===== config.mk =====
export PLATFORM = asap7
export DESIGN_NAME = ram_4w_wr_sched
export DESIGN_NICKNAME = d
export VERILOG_FILES = /design/src/rtl/ram_sched_pkg.sv /design/src/rtl/ram_wr_sched_pick.sv /design/src/rtl/ram_4w_wr_sched.sv
export SDC_FILE = /design/constraint.sdc
export NUM_CORES = 2
export LEC_CHECK = 0
export BUFFER_PORTS_ARGS = -buffer_cell BUFx2_ASAP7_75t_R
export CAP_MARGIN = 5
export CORE_ASPECT_RATIO = 2
export CORE_MARGIN = 1.2
export CORE_UTILIZATION = 27
export CORNER = BC
export CTS_CLUSTER_DIAMETER = 8
export DETAILED_ROUTE_END_ITERATION = 8
export PLACE_DENSITY = 0.53
export SETUP_SLACK_MARGIN = 50.0
export SYNTH_ARGS = -nofsm -noshare
export SYNTH_HDL_FRONTEND = slang
export SYNTH_HIERARCHICAL = 1
export SYNTH_MINIMUM_KEEP_SIZE = 0
export SYNTH_SLANG_ARGS = --single-unit

===== constraint.sdc =====
# times in ps, capacitances in fF
create_clock -name clk -period 2580 [get_ports clk]
set_input_delay 516 -clock clk [delete_from_list [all_inputs] [get_ports clk]]
set_output_delay 516 -clock clk [all_outputs]
set_load 5 [all_outputs]

===== src/rtl/ram_sched_pkg.sv =====
// Shared constants and types for the ram_4w4r write-port scheduler.
package ram_sched_pkg;

   localparam int RAM_WR_PORTS = 4;
   localparam int SCHED_ADDR_W = 7;
   localparam int SCHED_DATA_W = 64;
   // Up to NUM_REQ-1 (<= 15) requests can be deferred in one cycle.
   localparam int DEFER_W      = 5;

   function automatic int ptr_width(input int n);
      return (n > 1) ? $clog2(n) : 1;
   endfunction

   typedef struct packed {
      logic                    val;
      logic [SCHED_ADDR_W-1:0] addr;
      logic [SCHED_DATA_W-1:0] data;
   } wr_port_t;

endpackage


===== src/rtl/ram_wr_sched_pick.sv =====
// Round-robin pick of up to four address-distinct write requests per cycle.
module ram_wr_sched_pick
   import ram_sched_pkg::*;
#(
   parameter int  NUM_REQ        = 8,
   parameter int  RAM_ADDR_WIDTH = 7,
   localparam int PTR_W          = ptr_width(NUM_REQ)
) (
   input  logic [PTR_W-1:0]                      rr_ptr,
   input  logic [NUM_REQ-1:0]                    req_val,
   input  logic [NUM_REQ*RAM_ADDR_WIDTH-1:0]     req_addr,
   output logic [NUM_REQ-1:0]                    req_rdy,
   output logic [RAM_WR_PORTS-1:0][PTR_W-1:0]    port_idx,
   output logic [RAM_WR_PORTS-1:0]               port_val,
   output logic [DEFER_W-1:0]                    defer_cnt,
   output logic [PTR_W-1:0]                      rr_next
);

   logic [RAM_WR_PORTS-1:0][RAM_ADDR_WIDTH-1:0] gnt_addr;
   logic [2:0]                                  gnt_n;
   logic [PTR_W-1:0]                            idx;
   logic [RAM_ADDR_WIDTH-1:0]                   addr;
   logic                                        clash;

   always_comb begin
      req_rdy   = '0;
      port_idx  = '0;
      port_val  = '0;
      defer_cnt = '0;
      rr_next   = rr_ptr;
      gnt_addr  = '0;
      gnt_n     = '0;
      idx       = '0;
      addr      = '0;
      clash     = 1'b0;
      for (int s = 0; s < NUM_REQ; s++) begin
         idx   = PTR_W'((int'(rr_ptr) + s) % NUM_REQ);
         addr  = req_addr[idx*RAM_ADDR_WIDTH +: RAM_ADDR_WIDTH];
         clash = 1'b0;
         for (int g = 0; g < RAM_WR_PORTS; g++) begin
            if (g < int'(gnt_n) && gnt_addr[g] == addr) clash = 1'b1;
         end
         // Once all four ports are taken, a clash no longer counts as a deferral.
         if (req_val[idx] && gnt_n < 3'(RAM_WR_PORTS)) begin
            if (clash) begin
               defer_cnt = defer_cnt + DEFER_W'(1);
            end else begin
               req_rdy[idx]            = 1'b1;
               port_idx[gnt_n[1:0]]    = idx;
               port_val[gnt_n[1:0]]    = 1'b1;
               gnt_addr[gnt_n[1:0]]    = addr;
               gnt_n                   = gnt_n + 3'd1;
               rr_next                 = PTR_W'((int'(idx) + 1) % NUM_REQ);
            end
         end
      end
   end

endmodule


===== src/rtl/ram_4w_wr_sched.sv =====
// Write-port scheduler for ram_4w4r: grants up to four same-cycle writes with
// distinct addresses and presents them on w0..w3 through one register stage.
module ram_4w_wr_sched
   import ram_sched_pkg::*;
#(
   parameter int NUM_REQ        = 8,
   parameter int RAM_DEPTH      = 128,
   parameter int RAM_ADDR_WIDTH = SCHED_ADDR_W,
   parameter int RAM_DATA_WIDTH = SCHED_DATA_W,
   parameter int CNT_WIDTH      = 16
) (
   input  logic                              clk,
   input  logic                              rst_n,
   input  logic [NUM_REQ-1:0]                req_val,
   input  logic [NUM_REQ*RAM_ADDR_WIDTH-1:0] req_addr,
   input  logic [NUM_REQ*RAM_DATA_WIDTH-1:0] req_data,
   output logic [NUM_REQ-1:0]                req_rdy,
   output logic                              w0_val,
   output logic                              w1_val,
   output logic                              w2_val,
   output logic                              w3_val,
   output logic [RAM_ADDR_WIDTH-1:0]         w0_addr,
   output logic [RAM_ADDR_WIDTH-1:0]         w1_addr,
   output logic [RAM_ADDR_WIDTH-1:0]         w2_addr,
   output logic [RAM_ADDR_WIDTH-1:0]         w3_addr,
   output logic [RAM_DATA_WIDTH-1:0]         w0_data,
   output logic [RAM_DATA_WIDTH-1:0]         w1_data,
   output logic [RAM_DATA_WIDTH-1:0]         w2_data,
   output logic [RAM_DATA_WIDTH-1:0]         w3_data,
   output logic [CNT_WIDTH-1:0]              conflict_cnt
);

   localparam int PTR_W = ptr_width(NUM_REQ);

   if (RAM_DEPTH > (1 << RAM_ADDR_WIDTH)) begin : g_depth_chk
      $error("RAM_DEPTH does not fit in RAM_ADDR_WIDTH");
   end

   logic [PTR_W-1:0]                   rr_q, rr_d, rr_next;
   logic [CNT_WIDTH-1:0]               cnt_q, cnt_d;
   wr_port_t [RAM_WR_PORTS-1:0]        port_q, port_d;
   logic [NUM_REQ-1:0]                 pick_rdy;
   logic [RAM_WR_PORTS-1:0][PTR_W-1:0] port_idx;
   logic [RAM_WR_PORTS-1:0]            port_val;
   logic [DEFER_W-1:0]                 defer_cnt;

   function automatic logic [CNT_WIDTH-1:0] sat_add(input logic [CNT_WIDTH-1:0] a,
                                                    input logic [DEFER_W-1:0]   b);
      logic [CNT_WIDTH:0] s;
      s = {1'b0, a} + {{(CNT_WIDTH+1-DEFER_W){1'b0}}, b};
      return s[CNT_WIDTH] ? '1 : s[CNT_WIDTH-1:0];
   endfunction

   ram_wr_sched_pick #(
      .NUM_REQ        (NUM_REQ),
      .RAM_ADDR_WIDTH (RAM_ADDR_WIDTH)
   ) u_pick (
      .rr_ptr    (rr_q),
      .req_val   (req_val),
      .req_addr  (req_addr),
      .req_rdy   (pick_rdy),
      .port_idx  (port_idx),
      .port_val  (port_val),
      .defer_cnt (defer_cnt),
      .rr_next   (rr_next)
   );

   // Grants are suppressed during reset so nothing is lost by a requester.
   assign req_rdy = rst_n ? pick_rdy : '0;

   always_comb begin
      port_d = '0;
      for (int k = 0; k < RAM_WR_PORTS; k++) begin
         if (port_val[k]) begin
            port_d[k].val  = 1'b1;
            port_d[k].addr = req_addr[port_idx[k]*RAM_ADDR_WIDTH +: RAM_ADDR_WIDTH];
            port_d[k].data = req_data[port_idx[k]*RAM_DATA_WIDTH +: RAM_DATA_WIDTH];
         end
      end
      rr_d  = rr_next;
      cnt_d = sat_add(cnt_q, defer_cnt);
   end

   always_ff @(posedge clk) begin
      if (!rst_n) begin
         rr_q   <= '0;
         cnt_q  <= '0;
         port_q <= '0;
      end else begin
         rr_q   <= rr_d;
         cnt_q  <= cnt_d;
         port_q <= port_d;
      end
   end

   assign w0_val  = port_q[0].val;
   assign w1_val  = port_q[1].val;
   assign w2_val  = port_q[2].val;
   assign w3_val  = port_q[3].val;
   assign w0_addr = port_q[0].addr;
   assign w1_addr = port_q[1].addr;
   assign w2_addr = port_q[2].addr;
   assign w3_addr = port_q[3].addr;
   assign w0_data = port_q[0].data;
   assign w1_data = port_q[1].data;
   assign w2_data = port_q[2].data;
   assign w3_data = port_q[3].data;
   assign conflict_cnt = cnt_q;

endmodule


==> reports/results.txt <==
CP Buf/Inv Count: 3
Flops & latches, synth: 307
CTS clk-pin slew, worst paths: 12 ps
TritonCTS clock tree: built
Setup TNS: 0 ps
Clock buffer depth: 3
Cells after DPL: 7359
Wirelength per Cell: 4.217 um
Async S/R FF share, synth: 0
Die Footprint: 2663 um^2
Worst reg2reg startpoint: rr_q[1]$_SDFF_PN0_
CTS H-tree lvls: 2
NumNets Final: 7337
Slowest cell on crit path: AOI211x1
Post-CTS Setup Bufs: 0
Yosys cell types: 53
Most frequent cells in the layout: OA211x2, NAND2x1, BUFx2, INVx1, AO21x1
Final critical-path share of the clock period: 0.8537
M3 wire len: 15560 um
Cts hold-fix bufs: 0
Via density: 8.809
Post-DP Area: 696.1 um^2
DRT antenna net count: 0
M4 wire len: 3942 um
Clock skew: 4.652 ps
Max-slew headroom at the worst pin: -0.07933
FF-to-FF path depth: 37
Chip Width: 37.09 um
Post-Synthesis Cells: 6336
Post-layout min period: 2203 ps
Overflow left after global routing: 0
Final setup vio count: 0
HP Class: reg -> reg
WL M2: 9376 um
Cts repair resizes: 0
Worst setup SP type: input pin
CTS buffer count: 34
Cell depth of the worst hold path: 2
Final Hold Viols: 0
CP peak stage delay: 80 ps
Ports: 890
Failing checks: max-slew violations
Worst slack at placement: 428.1 ps
Top_reg_cell synth: DFFHQNx1
Hold Startpoint: conflict_cnt[13]$_SDFF_PN0_
Core area: 2393 um^2
Worst Hold Endpoint: conflict_cnt[13]$_SDFF_PN0_
WP data arrival: 1687 ps
Register area share after synthesis: 0.1377
DRC: 0
Setup crit end kind: output port
Critical R2R Capture: w2_data[53]$_SDFF_PN0_
DRT Wirelength: 31300 um
Initial core utilization: 0.2716
Crit path setup slack, layout: 377.5 ps
CTS Sinks: 307
Most common cell after layout, fill and taps aside: OA211x2
RSZ-0062 raised after global routing: no
First-pass DRT Iterations: 5
CTS root buf: BUFx16f
Share of cells above drive strength 1: 0.4879
CP delay by family, top: compound AO/OA/AOI/OAI gates
Total GRT Usage: 0.1334
Slew Limit Fails: 81
Worst EP required: 2064 ps
First-pass GRT wire length: 41640 um
Final Instance Area: 719.0 um^2
Max FO, Critical Path: 27
Outcome: finished with violations
Site row count: 256
Cell area after synthesis: 649.9 um^2
Reg2reg setup slack: 815 ps
Largest net degree at the start of global routing: 119
Dpl hpwl: 23430 um
Mean Syn Cell Area: 0.1026 um^2
Area grow syn2layout: 10.63%
FMAX: 0.4540 GHz
Routability congestion estimate: 0.7230
Worst-Margin Slew: 345.4 ps
Max Cap Viol: 0
Vias: 65392
Die H: 71.78 um
Non-filler cells, final: 7423
WS Path Type: in -> out
Iter 0 DRT Violations: 1717
Worst-Skew Late Latency: 68 ps
Vias in the first global route: 56350
Antenna cell count: 0
YS warnings: 33
# port buffers: 889
Crit path top cell by count: OA211x2
flip-flops by register name (all words and copies together), names as in the netlist, 3 cells and up:
signal,flops
w1_addr,7
w0_addr,7
w0_data,64
rr_q,3
conflict_cnt,16
w2_data,64
w3_data,64
w3_addr,7
w2_addr,7
w1_data,64
through the flow:
stage	utilization	hold WS, ps
finish	0.3005	49.86
global route	0.3005	51.28
CTS	0.3001	50.08
detailed placement	0.2910	50.02
global placement	0.2910	47.84
floorplan	-	46.20
worst max-delay path by stage:
stage / slack, ps / to / startpoint / cells past startpoint
2_1_floorplan: 690 / req_rdy[7] / req_val[5] / 35
3_3_place_gp: 436 / req_rdy[7] / req_val[5] / 31
3_5_place_dp: 428 / req_rdy[7] / req_val[5] / 31
4_1_cts: 426 / req_rdy[7] / req_val[5] / 31
5_1_grt: 378 / req_rdy[1] / req_val[5] / 31
6_report: 377 / req_rdy[7] / req_val[5] / 31
layout make-up:
cell class / instances / area [um^2]
clock buffer: 37 / 15.60
clock inverter: 24 / 6.357
fill: 11760 / 1673
inverter: 902 / 39.70
multi-input combinational: 4546 / 475.9
sequential: 307 / 89.52
tap: 641 / 18.69
tie: 2 / 0.08748
timing repair buffer: 964 / 73.18
worst min-delay path, delay by kind of cell (launching register included):
| kind | cells | cell delay [ps] |
|---|---|---|
| DFF | 1 | 43 |
| and+or+nand+nor | 1 | 12 |
| AOI/OAI and AO/OA | 1 | 7 |
per-layer routing:
layer,share of wire,GRT usage,up-vias
M5,0.073,0.05853,39
M3,0.50,0.2899,5671
M2,0.30,0.2414,35676
M6,0.00064,0.0005062,31
M7,0.0034,0.003362,-
M4,0.13,0.05524,1064
M1,-,-,22911
cell families (layout without fill, tap and decap cells):
| kind of cell | after synthesis | count (layout) | share of synthesized area |
|---|---|---|---|
| compound gates | 2629 | 2629 | 0.4547 |
| simple gates | 1791 | 1791 | 0.2461 |
| buf+inv | 1482 | 1927 | 0.1302 |
| flops | 307 | 307 | 0.1377 |
| xor+xnor | 122 | 122 | 0.03020 |
| fa+ha+maj | 4 | 4 | 0.001032 |
| other cells | 1 | 2 | 0.00006730 |
synthesized netlist by cell type, types with 23 or more instances:
| library cell | count | area [um^2] |
|---|---|---|
| AND2x2 | 413 | 36.13 |
| AND3x1 | 67 | 5.861 |
| AND4x1 | 23 | 2.347 |
| AO21x1 | 446 | 39.02 |
| AO221x1 | 34 | 4.957 |
| AO32x1 | 37 | 4.316 |
| AOI21x1 | 43 | 5.016 |
| BUFx2 | 512 | 37.32 |
| BUFx3 | 25 | 2.187 |
| DFFHQNx1 | 307 | 89.52 |
| INVx1 | 898 | 39.28 |
| NAND2x1 | 990 | 86.61 |
| NOR2x1 | 54 | 4.724 |
| OA211x2 | 1223 | 142.7 |
| OA21x2 | 379 | 38.68 |
| OAI21x1 | 358 | 41.76 |
| OR2x2 | 60 | 5.249 |
| OR3x1 | 94 | 8.223 |
| OR4x1 | 37 | 3.776 |
| XNOR2x2 | 101 | 16.20 |
Power is not shown: default switching activity piles up to over one toggle a cycle in this logic, so the estimate is an artifact.
